File: config.mk
export PLATFORM = asap7
export DESIGN_NAME = wb_commit_stage
export DESIGN_NICKNAME = d
export VERILOG_FILES = /design/src/rtl/wb_commit_stage_pkg.sv /design/src/rtl/wb_exc_arbiter.sv /design/src/rtl/wb_commit_stage.sv
export SDC_FILE = /design/constraint.sdc
export NUM_CORES = 1
export LEC_CHECK = 0
export ABC_AREA = 1
export ABC_CLOCK_PERIOD_IN_PS = 390
export CAP_MARGIN = 20
export CORE_MARGIN = 1.5
export CORE_UTILIZATION = 60
export CORNER = BC
export DETAILED_ROUTE_END_ITERATION = 16
export DONT_BUFFER_PORTS = 1
export HOLD_SLACK_MARGIN = 3.0
export PLACE_DENSITY = 0.88
export SYNTH_ARGS = -nofsm -noshare
export SYNTH_HDL_FRONTEND = slang
export SYNTH_SLANG_ARGS = --single-unit
export TNS_END_PERCENT = 20
File: constraint.sdc
# times in ps, capacitances in fF
create_clock -name clk -period 390 [get_ports clk]
set_input_delay 0 -clock clk [delete_from_list [all_inputs] [get_ports clk]]
set_output_delay 0 -clock clk [all_outputs]
set_load 1 [all_outputs]
File: src/rtl/wb_commit_stage_pkg.sv
// Shared definitions for the writeback/commit stage: result-source encoding,
// exception codes, FSM state type and the ecode classification helpers that
// decide which exception CSRs get written.
package wb_commit_stage_pkg;

  localparam logic [1:0] SRC_ALU  = 2'b00;
  localparam logic [1:0] SRC_CSR  = 2'b01;
  localparam logic [1:0] SRC_DIV  = 2'b10;
  localparam logic [1:0] SRC_LOAD = 2'b11;

  localparam int ECODE_BITS = 7;
  typedef logic [ECODE_BITS-1:0] ecode_t;

  localparam ecode_t ECODE_INT  = 7'h00;
  localparam ecode_t ECODE_PIL  = 7'h01;
  localparam ecode_t ECODE_PIS  = 7'h02;
  localparam ecode_t ECODE_PIF  = 7'h03;
  localparam ecode_t ECODE_PME  = 7'h04;
  localparam ecode_t ECODE_PPI  = 7'h07;
  localparam ecode_t ECODE_ADEF = 7'h08;
  localparam ecode_t ECODE_ALE  = 7'h09;
  localparam ecode_t ECODE_SYS  = 7'h0B;
  localparam ecode_t ECODE_BRK  = 7'h0C;
  localparam ecode_t ECODE_INE  = 7'h0D;
  localparam ecode_t ECODE_TLBR = 7'h3F;

  typedef enum logic [1:0] {
    ST_IDLE = 2'd0,
    ST_WAIT = 2'd1,
    ST_EXC  = 2'd2
  } state_e;

  // TLB-related faults also load TLBEHI.VPPN from the faulting address.
  function automatic logic is_vppn_ecode(input ecode_t e);
    return (e == ECODE_PIL) || (e == ECODE_PIS) || (e == ECODE_PIF) ||
           (e == ECODE_PME) || (e == ECODE_PPI) || (e == ECODE_TLBR);
  endfunction

  function automatic logic is_badv_ecode(input ecode_t e);
    return is_vppn_ecode(e) || (e == ECODE_ADEF) || (e == ECODE_ALE);
  endfunction

endpackage

File: src/rtl/wb_exc_arbiter.sv
// Oldest-exception priority encoder for one issue bundle.
// Ports: lane_valid_i/exc_i/ecode_i/badv_i/pc_i per lane, irq_i pending
// interrupt; exc_o any exception, keep_o lanes older than the winner,
// ecode_o/badv_o/era_o of the winning lane (interrupt: ecode 0, era = pc0).
module wb_exc_arbiter #(
  parameter int LANES   = 2,
  parameter int XLEN    = 32,
  parameter int ECODE_W = 7
) (
  input  logic [LANES-1:0]         lane_valid_i,
  input  logic [LANES-1:0]         exc_i,
  input  logic [LANES*ECODE_W-1:0] ecode_i,
  input  logic [LANES*XLEN-1:0]    badv_i,
  input  logic [LANES*XLEN-1:0]    pc_i,
  input  logic                     irq_i,
  output logic                     exc_o,
  output logic [LANES-1:0]         keep_o,
  output logic [ECODE_W-1:0]       ecode_o,
  output logic [XLEN-1:0]          badv_o,
  output logic [XLEN-1:0]          era_o
);

  // An interrupt claims lane 0 up front, so no lane survives and no lane
  // exception can take over. Otherwise the first flagged lane wins and
  // keep_o drops from that lane upward.
  always_comb begin
    exc_o   = irq_i;
    keep_o  = '0;
    ecode_o = '0;
    badv_o  = '0;
    era_o   = irq_i ? pc_i[XLEN-1:0] : '0;
    for (int i = 0; i < LANES; i++) begin
      if (!exc_o && lane_valid_i[i] && exc_i[i]) begin
        exc_o   = 1'b1;
        ecode_o = ecode_i[i*ECODE_W +: ECODE_W];
        badv_o  = badv_i[i*XLEN +: XLEN];
        era_o   = pc_i[i*XLEN +: XLEN];
      end
      keep_o[i] = !exc_o;
    end
  end

endmodule

File: src/rtl/wb_commit_stage.sv
// N-lane writeback/commit stage between EX2 and the register file / CSR
// exception logic. Accepts one bundle, optionally waits for the shared
// long-latency result, then commits the lanes older than the oldest
// exception in a single registered cycle together with the exception pulse.
// Ports: clk/aresetn; in_* issue bundle with in_valid/in_ready/flush_in;
// irq; long_valid/long_data long-latency return; eentry/tlbrentry vectors;
// wb_* register-file write; exc_* exception CSR controls + redirect_pc;
// debug_* retired-instruction trace.
//
// state   | meaning
// IDLE    | ready for a bundle
// WAIT    | bundle latched, waiting for long_valid
// EXC     | exception pulse cycle, not ready
module wb_commit_stage
  import wb_commit_stage_pkg::*;
#(
  parameter int LANES   = 2,
  parameter int XLEN    = 32,
  parameter int ECODE_W = 7
) (
  input  logic                     clk,
  input  logic                     aresetn,
  input  logic                     flush_in,
  input  logic                     in_valid,
  output logic                     in_ready,
  input  logic [LANES-1:0]         in_lane_valid,
  input  logic [LANES*XLEN-1:0]    in_pc,
  input  logic [LANES*32-1:0]      in_inst,
  input  logic [LANES*2-1:0]       in_src,
  input  logic [LANES*XLEN-1:0]    in_alu_data,
  input  logic [LANES*5-1:0]       in_rd,
  input  logic [LANES-1:0]         in_we,
  input  logic [LANES-1:0]         in_exc,
  input  logic [LANES*ECODE_W-1:0] in_ecode,
  input  logic [LANES*XLEN-1:0]    in_badv,
  input  logic                     irq,
  input  logic                     long_valid,
  input  logic [XLEN-1:0]          long_data,
  input  logic [XLEN-1:0]          eentry,
  input  logic [XLEN-1:0]          tlbrentry,
  output logic [LANES-1:0]         wb_we,
  output logic [LANES*5-1:0]       wb_rd,
  output logic [LANES*XLEN-1:0]    wb_data,
  output logic                     exc_valid,
  output logic [ECODE_W-1:0]       exc_ecode,
  output logic [XLEN-1:0]          exc_era,
  output logic [XLEN-1:0]          exc_badv,
  output logic                     exc_wen_badv,
  output logic                     exc_wen_vppn,
  output logic                     exc_tlbr,
  output logic [XLEN-1:0]          redirect_pc,
  output logic [LANES-1:0]         debug_valid,
  output logic [LANES*XLEN-1:0]    debug_pc,
  output logic [LANES*32-1:0]      debug_inst
);

  state_e state_q, state_d;
  logic   accept, waiting, fire, exc_fire, s_tlbr;

  logic               arb_exc;
  logic [LANES-1:0]   arb_keep;
  logic [ECODE_W-1:0] arb_ecode;
  logic [XLEN-1:0]    arb_badv, arb_era;

  wb_exc_arbiter #(.LANES(LANES), .XLEN(XLEN), .ECODE_W(ECODE_W)) u_arb (
    .lane_valid_i (in_lane_valid),
    .exc_i        (in_exc),
    .ecode_i      (in_ecode),
    .badv_i       (in_badv),
    .pc_i         (in_pc),
    .irq_i        (irq),
    .exc_o        (arb_exc),
    .keep_o       (arb_keep),
    .ecode_o      (arb_ecode),
    .badv_o       (arb_badv),
    .era_o        (arb_era)
  );

  // Candidate commit built from the incoming bundle; squashed lanes are zeroed.
  logic [LANES-1:0]      c_dbg, c_we, c_long;
  logic [LANES*5-1:0]    c_rd;
  logic [LANES*XLEN-1:0] c_data, c_pc;
  logic [LANES*32-1:0]   c_inst;

  always_comb begin
    c_dbg  = in_lane_valid & arb_keep;
    c_we   = '0;
    c_long = '0;
    c_rd   = '0;
    c_data = '0;
    c_pc   = '0;
    c_inst = '0;
    for (int i = 0; i < LANES; i++) begin
      if (c_dbg[i]) begin
        c_we[i]               = in_we[i] && (in_rd[i*5 +: 5] != 5'd0);
        c_long[i]             = in_src[i*2 +: 2] != SRC_ALU;
        c_rd[i*5 +: 5]        = in_rd[i*5 +: 5];
        c_data[i*XLEN +: XLEN] = in_alu_data[i*XLEN +: XLEN];
        c_pc[i*XLEN +: XLEN]   = in_pc[i*XLEN +: XLEN];
        c_inst[i*32 +: 32]    = in_inst[i*32 +: 32];
      end
    end
  end

  // Bundle held across WAIT.
  logic [LANES-1:0]      b_dbg_q, b_we_q, b_long_q;
  logic [LANES*5-1:0]    b_rd_q;
  logic [LANES*XLEN-1:0] b_data_q, b_pc_q;
  logic [LANES*32-1:0]   b_inst_q;
  logic                  b_exc_q;
  logic [ECODE_W-1:0]    b_ecode_q;
  logic [XLEN-1:0]       b_badv_q, b_era_q;

  // Commit source: the held bundle when returning from WAIT, else the
  // incoming one. Only the held bundle can carry a long lane at fire time.
  logic [LANES-1:0]      s_dbg, s_we;
  logic [LANES*5-1:0]    s_rd;
  logic [LANES*XLEN-1:0] s_data, s_pc;
  logic [LANES*32-1:0]   s_inst;
  logic                  s_exc;
  logic [ECODE_W-1:0]    s_ecode;
  logic [XLEN-1:0]       s_badv, s_era;

  assign in_ready = (state_q == ST_IDLE);
  assign waiting  = (state_q == ST_WAIT);
  assign accept   = in_valid && in_ready && !flush_in;

  always_comb begin
    s_dbg   = waiting ? b_dbg_q   : c_dbg;
    s_we    = waiting ? b_we_q    : c_we;
    s_rd    = waiting ? b_rd_q    : c_rd;
    s_data  = waiting ? b_data_q  : c_data;
    s_pc    = waiting ? b_pc_q    : c_pc;
    s_inst  = waiting ? b_inst_q  : c_inst;
    s_exc   = waiting ? b_exc_q   : arb_exc;
    s_ecode = waiting ? b_ecode_q : arb_ecode;
    s_badv  = waiting ? b_badv_q  : arb_badv;
    s_era   = waiting ? b_era_q   : arb_era;
    for (int i = 0; i < LANES; i++) begin
      if (waiting && b_long_q[i]) s_data[i*XLEN +: XLEN] = long_data;
    end
  end

  assign fire     = (in_ready && accept && (c_long == '0)) || (waiting && long_valid);
  assign exc_fire = fire && s_exc;
  assign s_tlbr   = (ecode_t'(s_ecode) == ECODE_TLBR);

  always_comb begin
    state_d = state_q;
    case (state_q)
      ST_IDLE: if (accept) begin
        if (c_long != '0) state_d = ST_WAIT;
        else if (arb_exc) state_d = ST_EXC;
      end
      ST_WAIT: if (long_valid) state_d = b_exc_q ? ST_EXC : ST_IDLE;
      ST_EXC:  state_d = ST_IDLE;
      default: state_d = ST_IDLE;
    endcase
  end

  always_ff @(posedge clk or negedge aresetn) begin
    if (!aresetn) begin
      state_q   <= ST_IDLE;
      b_dbg_q   <= '0;
      b_we_q    <= '0;
      b_long_q  <= '0;
      b_rd_q    <= '0;
      b_data_q  <= '0;
      b_pc_q    <= '0;
      b_inst_q  <= '0;
      b_exc_q   <= 1'b0;
      b_ecode_q <= '0;
      b_badv_q  <= '0;
      b_era_q   <= '0;
    end else begin
      state_q <= state_d;
      if (accept) begin
        b_dbg_q   <= c_dbg;
        b_we_q    <= c_we;
        b_long_q  <= c_long;
        b_rd_q    <= c_rd;
        b_data_q  <= c_data;
        b_pc_q    <= c_pc;
        b_inst_q  <= c_inst;
        b_exc_q   <= arb_exc;
        b_ecode_q <= arb_ecode;
        b_badv_q  <= arb_badv;
        b_era_q   <= arb_era;
      end
    end
  end

  // Registered outputs: valid for exactly one cycle after a fire, else 0.
  always_ff @(posedge clk or negedge aresetn) begin
    if (!aresetn) begin
      wb_we        <= '0;
      wb_rd        <= '0;
      wb_data      <= '0;
      debug_valid  <= '0;
      debug_pc     <= '0;
      debug_inst   <= '0;
      exc_valid    <= 1'b0;
      exc_ecode    <= '0;
      exc_era      <= '0;
      exc_badv     <= '0;
      exc_wen_badv <= 1'b0;
      exc_wen_vppn <= 1'b0;
      exc_tlbr     <= 1'b0;
      redirect_pc  <= '0;
    end else begin
      wb_we        <= fire ? s_we   : '0;
      wb_rd        <= fire ? s_rd   : '0;
      wb_data      <= fire ? s_data : '0;
      debug_valid  <= fire ? s_dbg  : '0;
      debug_pc     <= fire ? s_pc   : '0;
      debug_inst   <= fire ? s_inst : '0;
      exc_valid    <= exc_fire;
      exc_ecode    <= exc_fire ? s_ecode : '0;
      exc_era      <= exc_fire ? s_era   : '0;
      exc_badv     <= exc_fire ? s_badv  : '0;
      exc_wen_badv <= exc_fire && is_badv_ecode(ecode_t'(s_ecode));
      exc_wen_vppn <= exc_fire && is_vppn_ecode(ecode_t'(s_ecode));
      exc_tlbr     <= exc_fire && s_tlbr;
      redirect_pc  <= exc_fire ? (s_tlbr ? tlbrentry : eentry) : '0;
    end
  end

endmodule
# Yosys cells after proc, flatten, opt, wreduce, memory -nomap -nowiden
# Cells that the tools add are included.
[totals]
regBits = 595
input_bits = 392
word_cells = 126
[op_classes]
eq_ne = 12
muxes = 50
bitwise_logic = 1
n_reduce_logical = 37
[ops]
columns = ["op", "count"]
rows = [
  ["two-way mux 32 bit", 19],
  ["two-way mux 64 bit", 6],
  ["two-way mux 7 bit", 4],
  ["two-way mux 10 bit", 2],
  ["two-way mux 2 bit", 9],
  ["logical AND 1 bit", 17],
  ["== test 7 x 2 -> 1 bit (second input constant)", 2],
  ["== test 7 x 3 -> 1 bit (second input constant)", 2],
  ["== test 7 x 4 -> 1 bit (second input constant)", 2],
  ["two-way mux 5 bit", 2],
  ["nonzero test 5 bit", 2],
  ["logical OR 1 bit", 8],
  ["== test 7 x 1 -> 1 bit (second input constant)", 1],
  ["== test 7 x 6 -> 1 bit (second input constant)", 1],
  ["two-way mux 1 bit", 7],
  ["nonzero test 2 bit", 3],
  ["logical NOT 1 bit", 4],
  ["logical NOT 2 bit", 2],
  ["case mux 2 bit (2 select lines)", 1],
  ["inequality test 3 x 1 -> 1 bit (second input constant)", 1],
  ["AND reduction 3 bit", 1],
  ["AND 2 bit", 1],
  ["== test 2 x 1 -> 1 bit (second input constant)", 1],
  ["inequality test 2 x 1 -> 1 bit (second input constant)", 1],
  ["inequality test 2 bit (second input constant)", 1],
]

# Longest topological paths before layout
# Gate-level depths: netlist of run 1.
[logic_depth]
ltp_word = 18
ltp_mapped = 12
mapped_depth_nobuf = 11

# By module
# Synthesis of run 1 repeated with hierarchy kept, for this count alone.
[unflattened]
hier_cells = 3065
hier_area_um2 = 432.866
[by_module_without_submodules]
columns = ["module", "instances", "cells_each", "area_per_inst_um2", "seq_area_each_um2"]
rows = [
  ["wb_commit_stage", 1, 2820, 403.035, 225.553],
  ["wb_exc_arbiter", 1, 245, 29.831, 0.000],
]

# Least setup slack after synthesis of run 1
# Ideal clock, no wire load.
[synth_timing]
kind = "register -> register"
from = "register state_q[1]"
to = "register redirect_pc[12]"
setup_ps = 15.4
t_arrival_ps = 231.6
path_slack_ps = 143.0
stages_incl_launch_ff = 13
synth_period_minus_slack_ps = 247.0
cell_sequence = "DFFASRHQNx1 INVx1 NOR2x2 INVx4 BUFx4f AOI21x1 INVx2 NAND2x1 NOR2x2 NAND2x2 BUFx4f NAND2x1 AOI21x1"
[synth_between]
elab_chain_cells = 8
elab_cells_between_ends = 14
cone_classes = "2 x eq/ne; 4 x mux; 8 x reduce/logical"
[synth_lines]
columns = ["item", "line_no", "rtl"]
rows = [
  ["from (decl)", "wb_commit_stage.sv:57", "state_e state_q, state_d;"],
  ["from (signal assigned)", "wb_commit_stage.sv:176", "state_q <= state_d;"],
  ["parallel branches: the longest is 7 deep, another holds two-way mux 32 bit", "n/a", ""],
  ["two-way mux 32 bit *", "wb_commit_stage.sv:224", "redirect_pc <= exc_fire ? (s_tlbr ? tlbrentry : eentry) : '0;"],
  ["to (signal assigned)", "wb_commit_stage.sv:224", ""],
  ["to (decl)", "wb_commit_stage.sv:51", "output logic [XLEN-1:0] redirect_pc,"],
]
# Every way passes the cells marked *.
# A chain may end at the register's enable or synchronous reset.

# Worst setup path after layout of run 1
[layout_timing]
from = "register state_q[1]"
to = "register redirect_pc[18]"
# Same word-level chain as after synthesis.

==> flow_summary.yaml, run 1 <==
drt:
  ant_nets: 0
  wl_per_cell_microns: 3.226
  vias: 42020
  m4WireLength_microns: 3665
  dr.pass1.iters: 7
  post-route-drc-count: 0
  wirelength_microns: 16800
  m2Wirelength_microns: 3488
  drt_iter0_markers: 1863
  avgViaCountPerCell: 8.068
  routed-wl-m3_microns: 8150
worst_setup_path:
  crit_path_end_kind: "register"
  cp_max_fo: 32
  arrival_ps: 448
  required_ps: 453
  start_kind: "register"
  critPathKind: "register to register"
layout:
  drive_gt1_share_pct: 41.79
  multi_input_area_sq_um: 149.4
  fin_nets: 5333
  area_delta_synth_final_pct: 36.69
  fillers: 1801
  seqCellArea_sq_um: 225.6
  final_area_sq_um: 568.6
  antenna_cells: 0
global_routing:
  grt_max_degree: 168
  grt-ovfl-total: 0
  grt_pass1_wl_microns: 18510
  grtUsageTotal_pct: 17.01
  grt_pass1_vias: 30070
sta:
  period_needed_ps: 384.1
  finalMaxSlewViolations: 314
  worstMarginPinSlew_ps: 420.7
  post-route-period-util_pct: 98.50
  max_freq_ghz: 2.603
  maxSlewHeadroom_pct: -31.47
  whs_ps: -51.88
  rsz0062_at_grt: "no"
  finalHoldViolCount: 457
  clock_skew_ps: 11.50
  setup_viol: 0
  tns_ps: 0
place:
  gp_congestion: 0.6040
  portBuffers: 0
  place.detailed.hpwl_microns: 7198
  placed_area_sq_um: 436.9
synth:
  yosysWarnings: 1
  synth_cell_type_count: 27
  ys_seq_elements: 595
  synthCells: 2917
  yosys-top-cells-area: "DFFASRHQNx1, AO21x1, INVx1"
  syn_area_sq_um: 416.0
  synth_top_cell_by_area: "DFFASRHQNx1"
  avgSynthCellArea_sq_um: 0.1426
  yosysTopAreaCellShare_pct: 54.22
  ys_seq_area_share_pct: 54.22
clock_network:
  hold_buffers: 725
  cts_buffers: 31
  clock-sinks: 595
  cts_setup_buffers: 0
  clock_path_buffers: 3
  root_buffer: "BUFx8"
  ctsHtreeMaxLevel: 1
  clk_latency_ps: 83
  cts_tree: "built"
  clk_pin_slew_ps: 19
floorplanning:
  die_h_microns: 29.33
  coreArea_sq_um: 688.7
  rows: 97
  num_io_pins: 706
  dieArea_sq_um: 860.4
  fp.dieW_microns: 29.33
  start_util_pct: 60.40
flow_run:
  maxCapViolCount: 0
min_path:
  hp-class: "primary input to register"
power_and_ir_drop:
  power.leakage_uw: 0.2960
  vdd_drop_max_mv: 5.605
  powerDensity_nw_per_um2: 7843
run_status:
  violations: "negative hold slack, max-slew violations"
  status: "finished with violations"
## power by group
part           switching (uW)  internal, uW
combinational             583           470
clock                     892           905
sequential               84.8          1520
total                    1560          2900
## routing by layer
layer / part of all wire (%) / global-route usage (%)
M2: 21 / 34.71
M3: 49 / 34.70
M4: 22 / 8.199
M5: 8.6 / 6.504
M6: 0.15 / 0
M7: 0.18 / 0
## worst paths after layout
kind                              start              end  slack [ps]  cells after the start
setup reg to reg             state_q[1]  redirect_pc[18]           6                     15
setup / recovery             state_q[1]  redirect_pc[18]           6                     15
hold / removal                in_pc[34]       b_era_q[2]         -52                      3
hold reg to reg            b_inst_q[63]   debug_inst[63]          47                      2
max in group asynchronous       aresetn     b_data_q[26]         251                      6
min in group asynchronous       aresetn       b_pc_q[55]           9                      6
## placed cells by master, fill, tap and decap left out
| cell type | Yosys | routed |
|---|---|---|
| NOR2x2 | 4 | 4 |
| BUFx12 | 0 | 8 |
| OAI21x1 | 12 | 12 |
| DFFASRHQNx1 | 595 | 595 |
| BUFx2 | 231 | 1593 |
| INVx5 | 0 | 2 |
| TIEHIx1 | 1 | 595 |
| INVx1 | 543 | 541 |
| CKINVDCx6p67 | 0 | 3 |
| AOI21x1 | 42 | 42 |
| AND2x6 | 0 | 1 |
| NAND3x2 | 1 | 1 |
| BUFx16f | 0 | 32 |
| INVx4 | 1 | 4 |
| BUFx8 | 0 | 8 |
| AO32x1 | 33 | 33 |
| INVx11 | 0 | 1 |
| NAND3x1 | 41 | 41 |
| AND3x1 | 268 | 268 |
| NAND2x1 | 80 | 79 |
| OA211x2 | 173 | 173 |
| BUFx3 | 1 | 20 |
| INVx2 | 2 | 2 |
| NAND2x2 | 1 | 2 |
| INVx8 | 0 | 1 |
| OR2x2 | 1 | 1 |
| NOR3x2 | 0 | 1 |
| AO22x1 | 32 | 32 |
| OR4x1 | 1 | 1 |
| INVx3 | 0 | 6 |
| AO21x1 | 486 | 486 |
| OA21x2 | 128 | 128 |
| OR5x1 | 1 | 1 |
| NOR2x1 | 164 | 164 |
| BUFx24 | 0 | 3 |
| BUFx6f | 0 | 12 |
| AND2x2 | 70 | 69 |
## critical path, stage by stage, from the launching register on
cell and delay [ps]:
DFFASRHQNx1 44, INVx1 14, NOR2x2 18, INVx8 15, NOR2x1 18, AOI21x1 29, INVx2 15, NAND2x1 20
NOR2x2 14, NAND2x2 57, NAND2x1 15, BUFx2 20, AOI21x1 8, BUFx2 17, BUFx2 12, BUFx2 13
## cell type report
class / instances / share of cell area, %
clock inverter: 14 / 0.3641
inverter: 546 / 4.236
sequential: 595 / 39.66
timing repair buffer: 1633 / 21.54
tie: 595 / 4.577
clock buffer: 43 / 2.105
tap: 243 / 1.246
multi-input combinational: 1539 / 26.27
## sequential cells by signal (all words and copies together) (netlist names), 7 cells and up
signal,count
b_pc_q,64
exc_ecode,7
debug_inst,64
wb_data,64
b_data_q,64
b_ecode_q,7
exc_badv,32
wb_rd,10
redirect_pc,32
b_rd_q,10
b_inst_q,64
b_era_q,32
exc_era,32
debug_pc,64
b_badv_q,32
## cell families after synthesis
logic type / after synthesis / synth area share [%]
simple gates: 633 / 14.18
buf+inv: 782 / 9.939
other cells: 1 / 0.01051
compound gates: 906 / 21.66
flops: 595 / 54.22
## Yosys cell counts
cell type and n:
AND2x2 70, AND3x1 268, AO21x1 486, AO22x1 32, AO32x1 33, AOI21x1 42
BUFx2 231, BUFx3 1, BUFx4f 4, DFFASRHQNx1 595, INVx1 543, INVx2 2
INVx4 1, NAND2x1 80, NAND2x2 1, NAND3x1 41, NAND3x2 1, NOR2x1 164
NOR2x2 4, NOR3x1 1, OA211x2 173, OA21x2 128, OAI21x1 12, OR2x2 1
OR4x1 1, OR5x1 1, TIEHIx1 1
## through the flow
stage / cells / utilization, % / worst slack [ps] / hold WS, ps / total power (uW)
3_3_place_gp: 3553 / 63.44 / 105.9 / -8.987 / 2233
3_5_place_dp: 3553 / 63.44 / 97.92 / -8.968 / 2241
4_1_cts: 4335 / 73.18 / 73.50 / -73.29 / 4100
2_1_floorplan: 3511 / - / 143.0 / -16.90 / 2151
6_report: 5208 / 82.56 / 5.858 / -51.88 / 4460
5_1_grt: 5208 / 82.56 / 4.277 / -53.06 / 4509
(Power assumes the default switching activity.)
==> run 2, diff against run 1 <==
- CELL_PAD_IN_SITES_DETAIL_PLACEMENT: not set -> 1
- CELL_PAD_IN_SITES_GLOBAL_PLACEMENT: not set -> 1
- CORE_UTILIZATION: 60 -> 54
- PLACE_DENSITY: 0.88 -> 0.95
==> run 2 against run 1 <==
Hold slack worse by 12 ps; critical endpoint is now debug_pc[7]; die area up 9.9%; highest routed layer unchanged; routed wire length is 37% higher; register-to-register slack worse by 32 ps; sequential share of layout area about the same; global-route usage up 2.8 points; combinational power increased by 9%; the flow finishes with violations (negative hold slack, max-slew violations, negative setup slack).
==> flow_summary.yaml, run 2 (synthesis results as in run 1) <==
global_routing:
  grt_max_degree: 158
  grt_pass1_vias: 32660
  grt-ovfl-total: 0
  grt_pass1_wl_microns: 22630
  grtUsageTotal_pct: 19.80
drt:
  dr.pass1.iters: 5
  avgViaCountPerCell: 8.812
  wl_per_cell_microns: 4.422
  wirelength_microns: 23100
  vias: 46020
  ant_nets: 0
  drt_iter0_markers: 2016
  post-route-drc-count: 0
clock_network:
  clk_latency_ps: 87
  clock_path_buffers: 3
  cts_buffers: 30
  clk_pin_slew_ps: 18
  root_buffer: "BUFx8"
  ctsHtreeMaxLevel: 1
  clock-sinks: 595
  cts_tree: "built"
layout:
  fillers: 6329
  final_area_sq_um: 568.4
  drive_gt1_share_pct: 41.82
  antenna_cells: 0
  final_cell_mix: "BUFx2, DFFASRHQNx1, TIEHIx1"
  instances_no_fill: 5223
  fin_nets: 5335
  final_common_cell: "BUFx2"
  area_delta_synth_final_pct: 36.63
worst_setup_path:
  critical-path-top-delay-family: "buffers and inverters"
  crit_path_end_kind: "register"
  arrival_ps: 494
  cp_slowest_cell: "OA211x2"
  start_kind: "register"
  cpPeakStageDelay_ps: 71
  critPathKind: "register to register"
  path_buf_inv: 4
  required_ps: 469
  cp_max_fo: 97
  crit_chain: "AND2x2 -> AND2x6 -> INVx4 -> OAI21x1 -> BUFx6f -> BUFx16f -> OA211x2 -> BUFx2"
sta:
  setup_slack_ps: -25.90
  tns_ps: -976.3
  clock_skew_ps: 9.534
  post-route-period-util_pct: 106.6
  period_needed_ps: 415.9
  whs_ps: -64.30
  max_freq_ghz: 2.404
  finalMaxSlewViolations: 204
  worstMarginPinSlew_ps: 408.7
  maxSlewHeadroom_pct: -27.71
  finalHoldViolCount: 439
  setup_viol: 88
min_path:
  hp-class: "primary input to register"
power_and_ir_drop:
  vdd_drop_max_mv: 6.865
  comb_power_share_pct: 24.9
  p_seq_share_pct: 35.4
  internal_power_uw: 2901
  clkPwrFrac_pct: 39.7
  netSwitchingFraction_pct: 36.83
  power.leakage_uw: 0.2936
  powerDensity_nw_per_um2: 8080
  p_switching_uw: 1692
place:
  gp_congestion: 0.5929
  dp.cells: 3566
  placed_area_sq_um: 437.3
  portBuffers: 0
  place.detailed.hpwl_microns: 7993
  dp_slack_ps: 28.35
floorplanning:
  rows: 102
  coreArea_sq_um: 762.9
  die_h_microns: 30.76
  dieArea_sq_um: 945.9
  fp.dieW_microns: 30.76
  start_util_pct: 54.53
  num_io_pins: 706
flow_run:
  maxCapViolCount: 0
run_status:
  violations: "negative hold slack, max-slew violations, negative setup slack"
  status: "finished with violations"
## run 2: changes by cell type in the layout (fill, tap and decap cells not counted), sizes merged
cell     before   now
BUF        1676  1684
CKINVDC       3     1
INV         557   553
## run 2: per-stage QoR
step                power, uW  hold WS, ps  util, %
finish                   4593       -64.30    74.51
global route             4597       -63.67    74.51
CTS                      4088       -80.99    66.01
detailed placement       2250       -7.411    57.32
global placement         2236       -6.151    57.32
floorplan                2151       -16.90        -
## run 2: area by class of cell
type | instances | area, sq um | area share (%)
well taps | 256 | 7.465 | 1.313
tie cells | 595 | 26.03 | 4.579
clock buffers | 48 | 12.22 | 2.149
multi-input cells | 1539 | 149.4 | 26.28
flip-flops and latches | 595 | 225.6 | 39.68
inverters | 546 | 24.10 | 4.240
clock inverters | 8 | 0.9477 | 0.1667
repair buffers | 1636 | 122.7 | 21.59
## run 2: per-layer routing
metal / global-route usage (%) / routed length (microns)
M6: 0.03282 / 162
M5: 8.705 / 2185
M7: 0.3314 / 108
M3: 42.67 / 10670
M4: 8.013 / 5079
M2: 37.71 / 4893
## run 2: tightest hold or removal path: cells and delay by family
kind | cells | cell delay [ps]
AOI/OAI and AO/OA | 1 | 9
buffers and inverters | 1 | 11
and+or+nand+nor | 1 | 12
## run 2: worst paths after layout
| path | from | slack, ps | cells past startpoint | end |
|---|---|---|---|---|
| max | state_q[0] | -26 | 8 | debug_pc[7] |
| min | tlbrentry[28] | -64 | 3 | redirect_pc[28] |
| max reg2reg | state_q[0] | -26 | 8 | debug_pc[7] |
| min reg2reg | b_pc_q[12] | 53 | 2 | debug_pc[12] |
| max in group asynchronous | aresetn | 184 | 7 | redirect_pc[8] |
| min in group asynchronous | aresetn | -0.02 | 6 | debug_inst[34] |
## run 2: timing repair
| item | 4_1_cts | 5_1_grt |
|---|---|---|
| setup endpoints to repair | 0 | 38 |
| endpoints found under the hold margin | 1040 | 593 |
| setup buffers | 0 | 0 |
| hold buffers | 726 | 871 |
## run 2: power groups by stage
stage	clock, uW	combinational [uW]	sequential, uW
4_1_cts	1710	773	1600
5_1_grt	1830	1140	1630
3_5_place_dp	0	616	1630
2_1_floorplan	0	529	1620
3_3_place_gp	0	606	1630
6_report	1820	1140	1630
==> run 3, diff against run 2 <==
- ABC_AREA: 1 -> not set
- CTS_CLUSTER_DIAMETER: not set -> 15
==> run 3 against run 2 <==
Register-to-register slack better by 39 ps; sequential power up 4%; highest routed layer unchanged; the run ends with negative hold slack, max-slew violations unresolved; maximum frequency is 10% higher; largest power group unchanged; clock power about the same; worst setup slack better by 39 ps; critical path type unchanged; non-clock buffer count rose by 89; routed wire length increased by 6.1%; cell count up 4.1%; largest cell class unchanged.
==> flow_summary.yaml, run 3 <==
flow_run:
  maxCapViolCount: 0
sta:
  finalHoldViolCount: 505
  period_needed_ps: 377.1
  rsz0062_at_grt: "no"
  max_freq_ghz: 2.652
  maxSlewHeadroom_pct: -0.6380
  whs_ps: -53.70
  post-route-period-util_pct: 96.70
  clock_skew_ps: 14.53
  setup_viol: 0
  worstMarginPinSlew_ps: 322.0
  tns_ps: 0
  finalMaxSlewViolations: 14
clock_network:
  clk_latency_ps: 86
  ctsHtreeMaxLevel: 1
  clock_path_buffers: 3
  clock-sinks: 595
  clk_pin_slew_ps: 23
  cts_buffers: 30
  root_buffer: "BUFx8"
  cts_tree: "built"
synth:
  synthCells: 3053
  synthFlopType: "DFFASRHQNx1"
  syn_area_sq_um: 422.7
  yosys-top-cells-count: "DFFASRHQNx1, INVx1, AO21x1"
  avgSynthCellArea_sq_um: 0.1385
  yosys-top-cells-area: "DFFASRHQNx1, AO21x1, AND3x1"
  ys_seq_elements: 595
  ys_async_sr_fraction_pct: 100.0
  yosysTopAreaCellShare_pct: 53.36
  synth_top_cell_by_area: "DFFASRHQNx1"
  synth_cell_type_count: 31
  yosysMostFrequentCell: "DFFASRHQNx1"
  yosysWarnings: 1
  ys_seq_area_share_pct: 53.36
drt:
  routed-wl-m3_microns: 11180
  drt_iter0_markers: 2232
  routed.top_layer: "M7"
  wl_per_cell_microns: 4.507
  wirelength_microns: 24500
  dr.pass1.iters: 6
  avgViaCountPerCell: 8.893
  vias: 48350
  post-route-drc-count: 0
  ant_nets: 0
  m4WireLength_microns: 5564
  m2Wirelength_microns: 5084
worst_setup_path:
  cpPeakStageDelay_ps: 74
  cp_slowest_cell: "DFFASRHQNx1"
  crit_path_end_kind: "register"
  r2r_cells: 7
  crit_chain: "AND2x2 -> AND3x4 -> BUFx6f -> AND3x1 -> BUFx2 -> AO21x1 -> BUFx2"
  path_buf_inv: 3
  critPathKind: "register to register"
  crit_cells: 7
  r2r_setup_slack_ps: 13
  cp_max_fo: 72
  cpMostUsedCell: "BUFx2"
  required_ps: 461
  arrival_ps: 448
  critical-path-top-delay-family: "simple AND/OR/NAND/NOR gates"
  r2r-end: "b_pc_q[32]"
  critPathLaunch: "state_q[1]"
  start_kind: "register"
  r2r-start: "state_q[1]"
layout:
  multi_input_area_sq_um: 155.8
  final_common_cell: "BUFx2"
  final_cell_mix: "BUFx2, DFFASRHQNx1, TIEHIx1"
  fin_nets: 5548
  fillers: 6665
  drive_gt1_share_pct: 44.22
  antenna_cells: 0
  area_delta_synth_final_pct: 37.37
  seqCellArea_sq_um: 225.6
power_and_ir_drop:
  vdd_drop_max_mv: 5.312
  internal_power_uw: 2995
  power.leakage_uw: 0.3123
  p_switching_uw: 1746
  powerDensity_nw_per_um2: 8166
  clkPwrFrac_pct: 38.5
  p_seq_share_pct: 35.6
  power.total_uw: 4742
  netSwitchingFraction_pct: 36.82
  comb_power_share_pct: 25.9
min_path:
  min_from: "in_ecode[5]"
  hold_path_end: "b_ecode_q[5]"
  hp-class: "primary input to register"
  hold_path_depth: 3
floorplanning:
  num_io_pins: 706
  die_h_microns: 30.98
  coreArea_sq_um: 776.4
  fp.dieW_microns: 30.98
  start_util_pct: 54.44
  rows: 103
  dieArea_sq_um: 959.6
global_routing:
  grtUsageTotal_pct: 19.60
  grt_max_degree: 188
  grt_pass1_wl_microns: 23200
  grt-ovfl-total: 0
  grt_pass1_vias: 33590
run_status:
  status: "finished with violations"
  violations: "negative hold slack, max-slew violations"
place:
  portBuffers: 0
  place.detailed.hpwl_microns: 8417
  gp_congestion: 0.5914
[run 3: cell count changes after synthesis, sizes merged, moves of 12 or more]
cell | previous run | this run
AND2 | 70 | 283
AND3 | 268 | 455
AOI21 | 42 | 2
BUF | 236 | 248
INV | 546 | 532
NAND2 | 81 | 134
NAND3 | 42 | 3
NOR2 | 168 | 10
OA211 | 173 | 65
OAI21 | 12 | 0
[run 3: kinds of logic after synthesis]
kind of cell | after synthesis | synth area share (%)
compound gates | 780 | 18.02
xor+xnor | 2 | 0.07588
buf+inv | 780 | 9.930
flops | 595 | 53.36
other cells | 1 | 0.01035
simple gates | 895 | 18.61
[run 3: power by group through the flow]
stage	clock [uW]	combinational (uW)	sequential (uW)
floorplan	0	586	1680
global placement	0	678	1690
detailed placement	0	688	1690
CTS	1720	848	1660
global route	1830	1220	1690
finish	1820	1230	1690
[run 3: final cells by class]
cell class | instances | share of cell area (%)
clock buffer | 42 | 2.021
clock inverter | 13 | 0.3164
inverter | 532 | 4.007
multi-input combinational | 1677 | 26.83
sequential | 595 | 38.84
tap | 258 | 1.296
tie | 595 | 4.482
timing repair buffer | 1725 | 22.21
[run 3: worst register-to-register path, stage by stage, from the launching register on]
cell	delay, ps
DFFASRHQNx1	74
AND2x2	43
AND3x4	38
BUFx6f	35
AND3x1	130
BUFx2	16
AO21x1	17
BUFx2	16
[run 3: worst max-delay path by stage]
stage | slack, ps | endpoint
after floorplan | 165 | redirect_pc[10]
after global placement | 95 | exc_wen_vppn
after detailed placement | 89 | exc_wen_vppn
after CTS | 78 | redirect_pc[17]
after global routing | 25 | redirect_pc[14]
final | 13 | b_pc_q[32]
[run 3: routing by layer]
layer | vias up | global-route usage, %
M7 | - | 0
M2 | 24090 | 39.28
M6 | 12 | 0.1787
M1 | 13470 | -
M4 | 1830 | 9.417
M3 | 8781 | 41.60
M5 | 166 | 5.809
[run 3: what timing repair did]
action                    CTS  global route
hold endpoints to repair  841           590
setup buffers               0             0
hold buffers              757           908
[run 3: through the flow]
stage	std cells	worst slack, ps	utilization [%]	area [sq um]	hold slack [ps]
after global routing	5437	25.11	74.79	580.7	-55.17
after CTS	4527	77.94	66.18	513.8	-68.76
after global placement	3715	94.73	57.31	445.0	-3.743
after floorplan	3647	164.8	-	448.7	-16.90
final	5437	12.88	74.79	580.7	-53.70
after detailed placement	3715	89.43	57.31	445.0	-3.556
